$ cat src/rtl/approx_mul_pkg.sv
// ============================================================================
// Module : approx_mul_pkg
// Brief  : Shared types and defaults for the approximate multiplier and its
//          error-metric accumulator.
// Rev    : 1.0
// ============================================================================
`default_nettype none

package approx_mul_pkg;

  typedef enum logic [1:0] {
    IDLE  = 2'd0,
    RUN   = 2'd1,
    DRAIN = 2'd2,
    DONE  = 2'd3
  } state_e;

  localparam int DEF_W         = 8;
  localparam int DEF_N_SAMPLES = 10000;
  localparam int DEF_CNT_W     = 14;
  localparam int DEF_SUM_W     = 32;

endpackage

`default_nettype wire

$ cat src/rtl/err_dist_calc.sv
// ============================================================================
// Module : err_dist_calc
// Brief  : Combinational exact product, signed error distance and |ED|.
// Rev    : 1.0
// ============================================================================
`default_nettype none

module err_dist_calc #(
  parameter int W = 8
) (
  input  logic [W-1:0]        a,
  input  logic [W-1:0]        b,
  input  logic [2*W-1:0]      apprx,
  output logic [2*W-1:0]      exact,
  output logic signed [2*W:0] ed,
  output logic [2*W-1:0]      ed_abs
);

  assign exact = {{W{1'b0}}, a} * {{W{1'b0}}, b};
  assign ed    = $signed({1'b0, exact}) - $signed({1'b0, apprx});

  // |ed| never exceeds 2**(2W)-1, so the low 2W bits of the negation suffice
  assign ed_abs = ed[2*W] ? (~ed[2*W-1:0] + 1'b1) : ed[2*W-1:0];

endmodule

`default_nettype wire

$ cat src/rtl/approx_err_accum.sv
// ============================================================================
// Module : approx_err_accum
// Brief  : Two-stage pipe plus accumulators for ER/MED/MRED/MNED statistics.
// Rev    : 1.0
// ============================================================================
`default_nettype none

module approx_err_accum
  import approx_mul_pkg::*;
#(
  parameter int W         = DEF_W,
  parameter int N_SAMPLES = DEF_N_SAMPLES,
  parameter int CNT_W     = DEF_CNT_W,
  parameter int SUM_W     = DEF_SUM_W
) (
  input  logic             clk,
  input  logic             rst_n,
  input  logic             start,
  input  logic             in_valid,
  output logic             in_ready,
  input  logic [W-1:0]     a,
  input  logic [W-1:0]     b,
  input  logic [2*W-1:0]   apprx,
  output logic             busy,
  output logic             done,
  output logic [CNT_W-1:0] err_cnt,
  output logic [CNT_W-1:0] nz_cnt,
  output logic [SUM_W-1:0] sum_ed,
  output logic [SUM_W-1:0] sum_ed_abs,
  output logic [2*W-1:0]   max_ed
);

  localparam logic [CNT_W-1:0] N_LAST = CNT_W'(N_SAMPLES);

  state_e            state_q, state_d;
  logic [CNT_W-1:0]  acc_cnt_q, acc_cnt_d;
  logic              in_ready_q, in_ready_d;
  logic              busy_q, busy_d;
  logic              done_q, done_d;

  logic [W-1:0]      a_q, a_d, b_q, b_d;
  logic [2*W-1:0]    apprx_q, apprx_d;
  logic              v1_q, v1_d;

  logic [2*W-1:0]    exact_w, ed_abs_w;
  logic signed [2*W:0] ed_w;

  logic [2*W-1:0]    exact_q, exact_d, ed_abs_q, ed_abs_d;
  logic signed [2*W:0] ed_q, ed_d;
  logic              v2_q, v2_d;

  logic [CNT_W-1:0]  err_cnt_q, err_cnt_d, nz_cnt_q, nz_cnt_d;
  logic [SUM_W-1:0]  sum_ed_q, sum_ed_d, sum_ed_abs_q, sum_ed_abs_d;
  logic [2*W-1:0]    max_ed_q, max_ed_d;

  logic              accept;

  assign accept = in_valid & in_ready_q;

  err_dist_calc #(.W(W)) u_calc (
    .a      (a_q),
    .b      (b_q),
    .apprx  (apprx_q),
    .exact  (exact_w),
    .ed     (ed_w),
    .ed_abs (ed_abs_w)
  );

  always_comb begin
    state_d      = state_q;
    acc_cnt_d    = acc_cnt_q;
    a_d          = a_q;
    b_d          = b_q;
    apprx_d      = apprx_q;
    v1_d         = accept;
    exact_d      = exact_q;
    ed_d         = ed_q;
    ed_abs_d     = ed_abs_q;
    v2_d         = v1_q;
    err_cnt_d    = err_cnt_q;
    nz_cnt_d     = nz_cnt_q;
    sum_ed_d     = sum_ed_q;
    sum_ed_abs_d = sum_ed_abs_q;
    max_ed_d     = max_ed_q;

    if (accept) begin
      a_d     = a;
      b_d     = b;
      apprx_d = apprx;
    end

    if (v1_q) begin
      exact_d  = exact_w;
      ed_d     = ed_w;
      ed_abs_d = ed_abs_w;
    end

    if (v2_q) begin
      err_cnt_d    = err_cnt_q + {{(CNT_W-1){1'b0}}, (ed_abs_q != '0)};
      nz_cnt_d     = nz_cnt_q + {{(CNT_W-1){1'b0}}, (exact_q != '0)};
      sum_ed_d     = sum_ed_q + {{(SUM_W-2*W-1){ed_q[2*W]}}, ed_q};
      sum_ed_abs_d = sum_ed_abs_q + {{(SUM_W-2*W){1'b0}}, ed_abs_q};
      if (ed_abs_q > max_ed_q) max_ed_d = ed_abs_q;
    end

    case (state_q)
      IDLE: begin
        if (start) begin
          state_d      = RUN;
          acc_cnt_d    = '0;
          err_cnt_d    = '0;
          nz_cnt_d     = '0;
          sum_ed_d     = '0;
          sum_ed_abs_d = '0;
          max_ed_d     = '0;
        end
      end
      RUN: begin
        if (accept) begin
          acc_cnt_d = acc_cnt_q + CNT_W'(1);
          if (acc_cnt_q == N_LAST - CNT_W'(1)) state_d = DRAIN;
        end
      end
      // Exit only once both stages are empty so the last accumulate has landed
      DRAIN:   if (!v1_q && !v2_q) state_d = DONE;
      DONE:    state_d = IDLE;
      default: state_d = IDLE;
    endcase

    in_ready_d = (state_d == RUN) && (acc_cnt_d < N_LAST);
    busy_d     = (state_d == RUN) || (state_d == DRAIN);
    done_d     = (state_d == DONE);
  end

  always_ff @(posedge clk or negedge rst_n) begin
    if (!rst_n) begin
      state_q      <= IDLE;
      acc_cnt_q    <= '0;
      in_ready_q   <= 1'b0;
      busy_q       <= 1'b0;
      done_q       <= 1'b0;
      a_q          <= '0;
      b_q          <= '0;
      apprx_q      <= '0;
      v1_q         <= 1'b0;
      exact_q      <= '0;
      ed_q         <= '0;
      ed_abs_q     <= '0;
      v2_q         <= 1'b0;
      err_cnt_q    <= '0;
      nz_cnt_q     <= '0;
      sum_ed_q     <= '0;
      sum_ed_abs_q <= '0;
      max_ed_q     <= '0;
    end else begin
      state_q      <= state_d;
      acc_cnt_q    <= acc_cnt_d;
      in_ready_q   <= in_ready_d;
      busy_q       <= busy_d;
      done_q       <= done_d;
      a_q          <= a_d;
      b_q          <= b_d;
      apprx_q      <= apprx_d;
      v1_q         <= v1_d;
      exact_q      <= exact_d;
      ed_q         <= ed_d;
      ed_abs_q     <= ed_abs_d;
      v2_q         <= v2_d;
      err_cnt_q    <= err_cnt_d;
      nz_cnt_q     <= nz_cnt_d;
      sum_ed_q     <= sum_ed_d;
      sum_ed_abs_q <= sum_ed_abs_d;
      max_ed_q     <= max_ed_d;
    end
  end

  assign in_ready   = in_ready_q;
  assign busy       = busy_q;
  assign done       = done_q;
  assign err_cnt    = err_cnt_q;
  assign nz_cnt     = nz_cnt_q;
  assign sum_ed     = sum_ed_q;
  assign sum_ed_abs = sum_ed_abs_q;
  assign max_ed     = max_ed_q;

endmodule

`default_nettype wire

$ cat config.mk
export PLATFORM = asap7
export DESIGN_NAME = approx_err_accum
export DESIGN_NICKNAME = d
export VERILOG_FILES = /design/src/rtl/approx_mul_pkg.sv /design/src/rtl/err_dist_calc.sv /design/src/rtl/approx_err_accum.sv
export SDC_FILE = /design/constraint.sdc
export NUM_CORES = 1
export LEC_CHECK = 0
export ABC_AREA = 1
export BUFFER_PORTS_ARGS = -buffer_cell BUFx4_ASAP7_75t_R
export CORE_UTILIZATION = 40
export CORNER = BC
export DETAILED_ROUTE_END_ITERATION = 10
export PLACE_DENSITY_LB_ADDON = 0.1
export SLEW_MARGIN = 0
export SYNTH_ARGS = -nofsm -noshare
export SYNTH_HDL_FRONTEND = slang
export SYNTH_SLANG_ARGS = --single-unit
$ cat constraint.sdc
# times in ps, capacitances in fF
create_clock -name clk -period 1480 [get_ports clk]
set_input_delay 148 -clock clk [delete_from_list [all_inputs] [get_ports clk]]
set_output_delay 148 -clock clk [all_outputs]
set_load 2 [all_outputs]
---- Yosys cells after proc, flatten, opt, wreduce, memory -nomap -nowiden ----
Index checks and enable logic that the tools add are counted.
storage, ports and cells
  register bits after elaboration ......... 210
  input port bits ......................... 36
  output and inout port bits .............. 111
  logic and storage cells ................. 70
operators by class
  add/sub/neg operators ................... 7
  multiply operators ...................... 1
  magnitude comparators ................... 2
  eq/ne operators ......................... 7
  muxes and demuxes ....................... 25
  bitwise operators ....................... 2
  reduce and logical (&&, ||, !) cells .... 8
operator list
  operator                                                          number
  32-bit two-way mux                                                6
  14-bit two-way mux                                                8
  16-bit two-way mux                                                5
  32-bit by 16-bit adder with 32-bit output                         1
  32-bit adder                                                      1
  16-bit nonzero test                                               2
  14-bit by 1-bit adder with 14-bit output                          2
  14-bit case mux with 2 select lines                               1
  16-bit by 16-bit subtractor with 17-bit output                    1
  16-bit by 1-bit adder with 16-bit output (second input constant)  1
  16-bit > comparator                                               1
  8-bit by 8-bit multiplier with 16-bit output                      1
  16-bit inverter                                                   1
  14-bit by 1-bit adder with 14-bit output (second input constant)  1
  14-bit == test (second input constant)                            1
  14-bit < comparator (second input constant)                       1
  2-bit == test (second input constant)                             4
  2-bit two-way mux                                                 4
  2-bit case mux with 4 select lines                                1
  2-bit by 1-bit == test with 1-bit output (second input constant)  2
  1-bit logical AND                                                 2
  1-bit zero test                                                   2
  2-bit zero test                                                   1
  1-bit AND                                                         1
  1-bit logical OR                                                  1

---- Longest topological paths before layout ----
Gate-level depths: netlist of run 1.
  depth in word-level cells ............... 6
  mapped depth ............................ 32
  mapped depth without buffers ............ 31

---- By module ----
Synthesis of run 1 repeated with hierarchy kept, for this count alone.
unflattened totals
  cells, all modules ...................... 2107
  area, all modules ....................... 260.997 sq um
modules (own cells, without submodules)
  module            instances  cells each  area an instance (sq um)
  approx_err_accum  1          1661        213.976
  err_dist_calc     1          446         47.020

---- Worst setup path after synthesis of run 1 ----
OpenSTA, ideal clock, no wires.
  path type ............................... reg2reg
  start ................................... reg b_q[3]
  end ..................................... reg ed_abs_q[15]
  library setup time ...................... 15.0 ps
  data arrival time ....................... 645.5 ps
  data required time ...................... 1465.0 ps
  path slack .............................. 819.6 ps
  cell stages (with the launch flop) ...... 30
  cell sequence ........................... DFFASRHQNx1 > BUFx2 > NOR2x1 > AND2x2 > FAx1 > XOR2x2 > FAx1 > FAx1 > FAx1 > INVx1 > FAx1 > XOR2x2 > INVx1 > AO21x1 > AO21x1 > AOI21x1 > NAND2x1 > AND2x2 > NAND2x1 > AOI21x1 > INVx1 > OAI21x1 > NAND3x1 > AO22x1 > FAx1 > AND2x2 > INVx1 > OA21x2 > OAI21x1 > NAND2x1
between the ends
  longest elaborated chain between the ends .. 5
RTL lines
  item                                              line                     RTL
  from (decl)                                       approx_err_accum.sv:41   logic [W-1:0] a_q, a_d, b_q, b_d;
  from (signal assigned)                            approx_err_accum.sv:143  b_q <= '0;
  from (signal assigned)                            approx_err_accum.sv:162  b_q <= b_d;
  8-bit by 8-bit multiplier with 16-bit output *    err_dist_calc.sv:19      assign exact = {{W{1'b0}}, a} * {{W{1'b0}}, b};
  16-bit by 16-bit subtractor with 17-bit output *  err_dist_calc.sv:20      assign ed = $signed({1'b0, exact}) - $signed({1'b0, apprx});
  net ed_w[15]                                      approx_err_accum.sv:46   logic signed [2*W:0] ed_w;
  16-bit inverter                                   err_dist_calc.sv:23      assign ed_abs = ed[2*W] ? (~ed[2*W-1:0] + 1'b1) : ed[2*W-1:0];
  16-bit by 1-bit adder with 16-bit output          err_dist_calc.sv:23
  16-bit two-way mux *                              err_dist_calc.sv:23
  to (signal assigned)                              approx_err_accum.sv:167  ed_abs_q <= ed_abs_d;
  to (decl)                                         approx_err_accum.sv:48   logic [2*W-1:0] exact_q, exact_d, ed_abs_q, ed_abs_d;
Mark *: on every way through the listed nets, which the timed path passes. The rest lies on a longest branch.
A chain may end at the register's enable or synchronous reset.

---- Worst setup path after layout of run 1 ----
Ends and elaborated chain as after synthesis.

==> results of run 1 <==
==> layer usage <==
| metal | vias up | routed length, um | GRT usage [%] |
|---|---|---|---|
| M1 | 6219 | - | - |
| M2 | 9098 | 2050 | 21.0 |
| M3 | 607 | 2470 | 18.0 |
| M4 | 76 | 304 | 1.57 |
| M5 | 0 | 71 | 0.973 |
| M6 | 0 | 0 | 0 |
| M7 | - | 0 | 0 |
==> path summary, 6_finish.rpt <==
check,start,end,slack [ps]
max,b_q[3],ed_abs_q[15],702
min,exact_q[12],exact_q[12],39
max reg2reg,b_q[3],ed_abs_q[15],702
min reg2reg,exact_q[12],exact_q[12],39
max in group asynchronous,rst_n,b_q[2],1255
min in group asynchronous,rst_n,sum_ed_abs[12],92
==> synth_stat cells (all sizes together), types with 3 or more instances <==
| cell type | n |
|---|---|
| OA211 | 29 |
| AOI22 | 4 |
| OR2 | 9 |
| AOI21 | 115 |
| NAND3 | 9 |
| OA21 | 54 |
| AND5 | 10 |
| DFFASRHQN | 209 |
| NOR2 | 215 |
| FA | 43 |
| AND2 | 108 |
| NOR3 | 6 |
| INV | 365 |
| AO22 | 5 |
| AO21 | 169 |
| AO32 | 8 |
| AND4 | 12 |
| OR4 | 3 |
| OR3 | 3 |
| AO221 | 8 |
| MAJ | 10 |
| XOR2 | 110 |
| BUF | 75 |
| NAND2 | 140 |
| OAI21 | 60 |
| AND3 | 72 |
| XNOR2 | 29 |
==> registers in the layout, indices dropped and copies added, names as in the netlist, 2 cells and up <==
signal,cells
sum_ed_abs,32
max_ed,16
acc_cnt_q,14
apprx_q,16
sum_ed,32
exact_q,16
nz_cnt,14
ed_q,16
state_q,2
a_q,8
b_q,8
err_cnt,14
ed_abs_q,16
==> per-stage QoR <==
stage / worst slack (ps) / std cells
6_report: 702 / 2371
5_1_grt: 667 / 2371
4_1_cts: 697 / 2371
3_5_place_dp: 700 / 2349
3_3_place_gp: 713 / 2349
2_1_floorplan: 820 / 2095
==> kinds of logic after synthesis <==
logic type                 Yosys count
AOI/OAI and AO/OA                  456
xor gates and xnor gates           139
adders and majority gates           53
buffers and inverters              440
DFF                                209
other                                1
and+or+nand+nor                    589
==> layout make-up <==
cell class / count / area [um2] / area share, %
timing repair buffer: 151 / 15.4 / 5.81
inverter: 365 / 16.0 / 6.05
tap: 178 / 5.19 / 1.96
tie: 209 / 9.14 / 3.45
sequential: 209 / 79.2 / 29.9
multi-input combinational: 1237 / 135 / 50.8
clock inverter: 1 / 0.0729 / 0.0275
clock buffer: 21 / 5.39 / 2.04
==> critical path: cells and delay by family, from the launching register on <==
kind	cells	cell delay (ps)
buf+inv	4	57
compound gates	8	119
xor+xnor	2	64
simple gates	8	120
fa+ha+maj	6	327
flops	1	71
==> power breakdown <==
part           internal [mW]  total (mW)  leakage, nW  switching (mW)
Combinational          0.640        1.27          122           0.635
Clock                  0.101       0.179         5.34          0.0780
Sequential             0.304       0.402         24.6          0.0986
==> flow_summary.yaml, run 1 <==
status:
  status: "finished clean"
drt:
  vias: 16000
  drc: 0
  routedWlPerCell_um: 2.07
  ant_nets: 0
  vias_per_cell: 6.75
  first_pass_iters: 4
  drt-initial-drc-count: 348
  wirelength_um: 4900
global_routing:
  grtUsageTotal_pct: 8.56
  first_global_vias: 15051
  grt_max_degree: 102
  grt_overflow: 0
  grt_pass1_wl_um: 7840
yosys:
  seq_area_frac_synth_pct: 33.6
  synthCells: 1887
  synth_top_area_share_pct: 33.6
  yosys.area_share.adder_pct: 4.28
  synth_compound_area_share_pct: 20.4
  synthXorXnorAreaFrac_pct: 9.49
  yosysTopAreaCell: "DFFASRHQNx1"
  ys_seq_elements: 209
  synth_ff_type: "DFFASRHQNx1"
  synthesis.area_um2: 236
  yosysWarnings: 1
  async_reset_ff_share_pct: 100
  synth_cell_types: 40
  synth.avg_cell_area_um2: 0.125
  synth-simple-area-share_pct: 22.9
  synth_comb_area_leader: "simple AND/OR/NAND/NOR gates"
  synth.area.top_cells: "DFFASRHQNx1 (34%), NOR2x1 (7.8%), XOR2x2 (7.1%)"
setup_path:
  end_kind: "flip-flop"
  cp.required_ps: 1529
  crit_path_frequent_cell: "FAx1"
  critPathLaunchType: "flip-flop"
  slowest_delay_ps: 111
  worst_path_max_delay_cell: "FAx1"
  reg2reg_depth: 28
  crit_fanout: 13
  crit_type: "reg -> reg"
  critical_path_arrival_ps: 827
timing:
  fmax_mhz: 1290
  setup_violations: 0
  min_period_over_period_pct: 52.6
  tightest_slew_ps: 268
  tns_ps: 0
  hold_viol: 0
  slew_headroom_pct: 16.1
  slew_violations: 0
  period_needed_ps: 778
  skew_ps: 5.94
  whs_ps: 39.4
  rsz0062_at_grt: "false"
power_and_ir_drop:
  p_per_area_nw_per_um2: 7000
  power_mw: 1.86
  p_leak_nw: 152
  ir_drop_uv: 1550
placed_design:
  gp_congestion: 0.564
  hpwl_um: 3770
  place_area_um2: 260
  port_buffers: 146
layout:
  drive_gt1_share_pct: 24.3
  nets: 2266
  antenna_cells: 0
  mostFrequentLayoutCells: "INVx1 (361), NOR2x1 (210), DFFASRHQNx1 (209), TIEHIx1 (209), AO21x1 (169)"
  synthToLayoutAreaGrowth_pct: 12.4
  layout_commonest_cell: "INVx1"
  fin_util_pct: 45.5
  n_fill_cell: 3104
  fin_area_um2: 265
cts:
  cts_tree: "done"
  cts_buffer_depth: 3
  cts_buffers: 14
  cts_resized: 0
  path_clk_slew_ps: 14
  h-tree-depth: 1
  cts_hold_buf: 0
  clock_sinks: 209
  cts_setup_buffers: 0
  clk_latency_ps: 65
  clock-root-buffer: "BUFx8"
floorplanning:
  die_w_um: 26.3
  core_um2: 583
  io_pins: 147
  num_rows: 89
  initial_core_util_pct: 40.5
  die_area_um2: 691
  die_y_um: 26.3
job:
  maxCapViolCount: 0
min_path:
  min_path_cells: 1
  hold_class: "reg -> reg"
Note: power is estimated with default switching activity, not from simulation.
==> run 2, diff against run 1 <==
- clock period: 1480 -> 760 ps (I/O delays scaled with it)
==> run 2 against run 1 <==
Design area is 0.54% higher; critical endpoint unchanged; sequential share of layout area is 0.16 points lower; sequential power is 94% higher; first-iteration DRC count is 22% lower; clock-buffer cell count is 2 lower; final cell count is 0.59% higher; sequential cell count stayed put; power is 96% higher; global-route usage is 0.073 points lower; largest power group unchanged.
==> flow_summary.yaml, run 2 (synthesis results as in run 1) <==
setup_path:
  worst_path_max_delay_cell: "DFFASRHQNx1"
  slowest_delay_ps: 72
  path_buf_inv: 5
  critical_path_arrival_ps: 766
  end_kind: "flip-flop"
  crit_family: "adder cells"
  crit_fanout: 9
  path_depth: 29
  crit_path_frequent_cell: "FAx1"
  critPathLaunchType: "flip-flop"
  reg2reg_depth: 29
  crit_type: "reg -> reg"
  cp.required_ps: 810
placed_design:
  place_area_um2: 260
  hpwl_um: 3800
  gp_congestion: 0.566
  port_buffers: 146
floorplanning:
  initial_core_util_pct: 40.5
  die_w_um: 26.3
  num_rows: 89
  die_y_um: 26.3
  core_um2: 583
  die_area_um2: 691
  io_pins: 147
global_routing:
  grtUsageTotal_pct: 8.49
  grt_max_degree: 78
  grt_overflow: 0
  first_global_vias: 14963
  grt_pass1_wl_um: 7810
layout:
  fin_area_um2: 266
  antenna_cells: 0
  nets: 2277
  mostFrequentLayoutCells: "INVx1 (361), NOR2x1 (210), DFFASRHQNx1 (209), TIEHIx1 (209), AO21x1 (169)"
  synthToLayoutAreaGrowth_pct: 13.0
  drive_gt1_share_pct: 24.7
  layout_commonest_cell: "INVx1"
  n_fill_cell: 3055
timing:
  period_needed_ps: 716
  fmax_mhz: 1400
  tightest_slew_ps: 251
  tns_ps: 0
  min_period_over_period_pct: 94.2
  hold_viol: 0
  setup_violations: 0
  slew_violations: 0
  rsz0062_at_grt: "false"
  skew_ps: 5.16
  slew_headroom_pct: 21.6
cts:
  cts_setup_buffers: 0
  cts_resized: 0
  cts_buffers: 15
  clk_latency_ps: 66
  clock-root-buffer: "BUFx8"
  h-tree-depth: 1
  cts_buffer_depth: 3
  cts_hold_buf: 0
  clock_sinks: 209
  path_clk_slew_ps: 13
  cts_tree: "done"
drt:
  ant_nets: 0
  drc: 0
  wirelength_um: 4900
  vias: 16117
  drt-initial-drc-count: 272
  m2_length_um: 2060
  routedWlPerCell_um: 2.06
  dr_wl_m3_um: 2460
  vias_per_cell: 6.76
  m4_length_um: 298
  first_pass_iters: 4
power_and_ir_drop:
  ir_drop_uv: 3610
  p_per_area_nw_per_um2: 13700
  seqPwrFrac_pct: 21.4
  switchingPower_mw: 1.60
  clkPwrFrac_pct: 10.2
  p_int_mw: 2.04
  p_leak_nw: 153
  switching_share_pct: 43.9
  combinationalPowerShare_pct: 68.3
min_path:
  hold_class: "in -> async"
status:
  status: "finished clean"
job:
  maxCapViolCount: 0
run 2: power by group through the flow:
stage	Clock [mW]	Combinational, mW	Sequential (mW)
floorplan	0	2.20	0.727
global placement	0	2.49	0.790
detailed placement	0	2.50	0.791
CTS	0.380	2.50	0.783
global route	0.391	2.61	0.794
finish	0.372	2.49	0.781
run 2: cell type report:
type                    instances  area, um2  share of cell area (%)
clock buffers                  19       5.25                    1.97
clock inverters                 7      0.787                   0.295
inverters                     365       16.0                    6.01
multi-input cells            1237        135                    50.5
flip-flops and latches        209       79.2                    29.7
well taps                     178       5.19                    1.95
tie cells                     209       9.14                    3.43
repair buffers                161       16.3                    6.11
run 2: path summary, 6_finish.rpt:
| kind | startpoint | to | slack (ps) |
|---|---|---|---|
| worst max-delay path | b_q[3] | ed_abs_q[15] | 44 |
| max in group asynchronous | rst_n | exact_q[4] | 562 |
| worst min register to register | err_cnt[12] | err_cnt[12] | 39 |
| worst max register to register | b_q[3] | ed_abs_q[15] | 44 |
| min in group clk | a[1] | a_q[1] | 28 |
| worst min-delay path | rst_n | sum_ed_abs[12] | 16 |
run 2: stage by stage:
step	total power, mW	worst slack [ps]	util (%)	hold WS (ps)	std cells
finish	3.64	43.9	45.7	16.1	2385
global route	3.80	15.3	45.7	15.7	2385
CTS	3.67	46.3	45.7	25.7	2385
detailed placement	3.29	49.1	44.7	39.3	2359
global placement	3.28	56.7	44.7	39.1	2359
floorplan	2.93	99.6	-	36.6	2095
run 2: layer usage:
layer / up-vias / part of all wire [%] / track usage (%)
M6: 0 / 0 / 0
M1: 6243 / - / -
M5: 0 / 1.7 / 1.02
M4: 68 / 6.1 / 1.59
M3: 609 / 50 / 17.8
M2: 9197 / 42 / 20.7
M7: - / 0 / 0
run 2: worst reg2reg max path, delay by kind of cell (launching register included):
| kind | cells | stage delay, ps |
|---|---|---|
| adders and majority gates | 6 | 257 |
| AOI/OAI and AO/OA | 8 | 120 |
| and+or+nand+nor | 8 | 120 |
| buffers and inverters | 5 | 76 |
| DFF | 1 | 72 |
| xor gates and xnor gates | 2 | 55 |
==> run 3, diff against run 2 <==
- ABC_AREA: 1 -> default
- CORE_UTILIZATION: 40 -> 61
- GPL_ROUTABILITY_DRIVEN: default -> 0
==> run 3 against run 2 <==
Power is 3.5% lower; sequential power is 7.2% higher; combinational power is 6% lower; highest routed layer unchanged; fmax is 1.9% lower; critical endpoint is now ed_abs_q[9]; critical path depth is 3 lower; setup slack worse by 14 ps.
==> flow_summary.yaml, run 3 <==
yosys:
  seq_area_frac_synth_pct: 34.1
  synth_common_cells: "INVx1 (244), DFFASRHQNx1 (209), XNOR2x2 (111)"
  synthesis.area_um2: 232
  synth.area.top_cells: "DFFASRHQNx1 (34%), XNOR2x2 (7.7%), INVx1 (4.6%)"
  synth_most_common_cell: "INVx1"
  yosysTopAreaCell: "DFFASRHQNx1"
  yosysWarnings: 1
  ys_seq_elements: 209
  synth_ff_type: "DFFASRHQNx1"
  async_reset_ff_share_pct: 100
  synth_cell_types: 48
  synth_top_area_share_pct: 34.1
  synth.avg_cell_area_um2: 0.133
  synthCells: 1750
cts:
  clock_sinks: 209
  h-tree-depth: 1
  cts_buffers: 25
  clk_latency_ps: 74
  clock-root-buffer: "BUFx4"
  path_clk_slew_ps: 13
  cts_tree: "done"
  cts_resized: 0
  cts_buffer_depth: 3
  cts_setup_buffers: 0
  cts_hold_buf: 0
drt:
  routedWlPerCell_um: 1.98
  drc: 0
  drt-initial-drc-count: 531
  vias: 16196
  wirelength_um: 4360
  ant_nets: 0
  vias_per_cell: 7.35
  first_pass_iters: 4
timing:
  fmax_mhz: 1370
  hold_viol: 0
  setup_violations: 0
  period_needed_ps: 730
  skew_ps: 5.26
  slew_headroom_pct: 36.9
  tightest_slew_ps: 202
  slew_violations: 0
  tns_ps: 0
  min_period_over_period_pct: 96.1
  rsz0062_at_grt: "false"
status:
  status: "finished clean"
layout:
  fin_cells: 2203
  nets: 2129
  layout_commonest_cell: "INVx1"
  antenna_cells: 0
  synthToLayoutAreaGrowth_pct: 11.9
  drive_gt1_share_pct: 33.4
  mostFrequentLayoutCells: "INVx1 (244), DFFASRHQNx1 (209), TIEHIx1 (209)"
setup_path:
  path_depth: 26
  crit_family: "adder cells"
  path_buf_inv: 4
  critical_path_arrival_ps: 787
  crit_fanout: 8
  cp.required_ps: 817
  end_kind: "flip-flop"
  crit_path_frequent_cell: "FAx1"
  critPathLaunchType: "flip-flop"
  crit_type: "reg -> reg"
  worst_path_max_delay_cell: "DFFASRHQNx1"
  slowest_delay_ps: 64
  reg2reg_depth: 26
power_and_ir_drop:
  p_per_area_nw_per_um2: 13500
  ir_drop_uv: 4320
  p_leak_nw: 151
global_routing:
  grt_pass1_wl_um: 7040
  grtUsageTotal_pct: 11.3
  first_global_vias: 14667
  grt_overflow: 0
  grt_max_degree: 94
placed_design:
  port_buffers: 146
  hpwl_um: 3310
  dp.cells: 2162
job:
  maxCapViolCount: 0
floorplanning:
  initial_core_util_pct: 62.3
  die_area_um2: 463
  core_um2: 373
  io_pins: 147
  die_w_um: 21.5
  num_rows: 71
  die_y_um: 21.5
min_path:
  hold_class: "in -> async"
## run 3: worst reg2reg max path, delay by kind of cell, from the launching register on
kind                     cells  stage delay (ps)
adder cells (fa/ha/maj)      8              259
flip-flops                   1               64
AO/OA/AOI/OAI                9              214
AND/OR/NAND/NOR              4               81
buffers and inverters        4               70
XOR/XNOR                     1               26
## run 3: kinds of logic after synthesis
family	count (synthesis)	share of synthesized area (%)
other	1	0.0188
adders and majority gates	96	6.77
DFF	209	34.1
and+or+nand+nor	596	23.4
buffers and inverters	349	8.17
xor gates and xnor gates	152	10.5
AOI/OAI and AO/OA	347	17.0
## run 3: cell type report
| type | count | area, um2 |
|---|---|---|
| clock buffer | 36 | 5.53 |
| clock inverter | 2 | 0.146 |
| fill | 2015 | 113 |
| inverter | 244 | 10.7 |
| multi-input combinational | 1191 | 134 |
| sequential | 209 | 79.2 |
| tap | 142 | 4.14 |
| tie | 209 | 9.14 |
| timing repair buffer | 170 | 17.1 |
## run 3: where the power goes
group | switching, mW | leakage (nW) | internal [mW] | total [mW]
Clock | 0.147 | 4.77 | 0.184 | 0.330
Sequential | 0.249 | 24.2 | 0.587 | 0.837
Combinational | 1.02 | 122 | 1.33 | 2.35
Total | 1.41 | 151 | 2.10 | 3.51
## run 3: metal layers
metal | routed length [um] | GRT usage [%] | vias up | share of wire [%]
M1 | - | - | 6102 | -
M2 | 1540 | 26.0 | 9114 | 35
M3 | 2310 | 24.8 | 877 | 53
M4 | 404 | 2.10 | 103 | 9.3
M5 | 102 | 1.78 | 0 | 2.3
M6 | 0 | 0 | 0 | 0
M7 | 0 | 0 | - | 0
## run 3: stage by stage
step,cell area (um2),util (%),total power [mW],setup WS [ps],hold slack [ps]
6_report,260,69.8,3.51,29.9,18.6
4_1_cts,260,69.7,3.51,20.4,16.9
3_3_place_gp,254,68.2,3.15,37.0,37.3
5_1_grt,260,69.8,3.63,3.41,14.0
2_1_floorplan,241,-,2.88,13.5,35.8
3_5_place_dp,254,68.2,3.18,26.8,37.5
## run 3: path summary, 6_finish.rpt
kind,startpoint,end,slack (ps)
worst min-delay path,rst_n,acc_cnt_q[10],19
worst max register to register,b_q[2],ed_abs_q[9],30
max in group asynchronous,rst_n,nz_cnt[1],613
worst min register to register,exact_q[12],exact_q[12],38
min in group clk,a[4],a_q[4],20
worst max-delay path,b_q[2],ed_abs_q[9],30
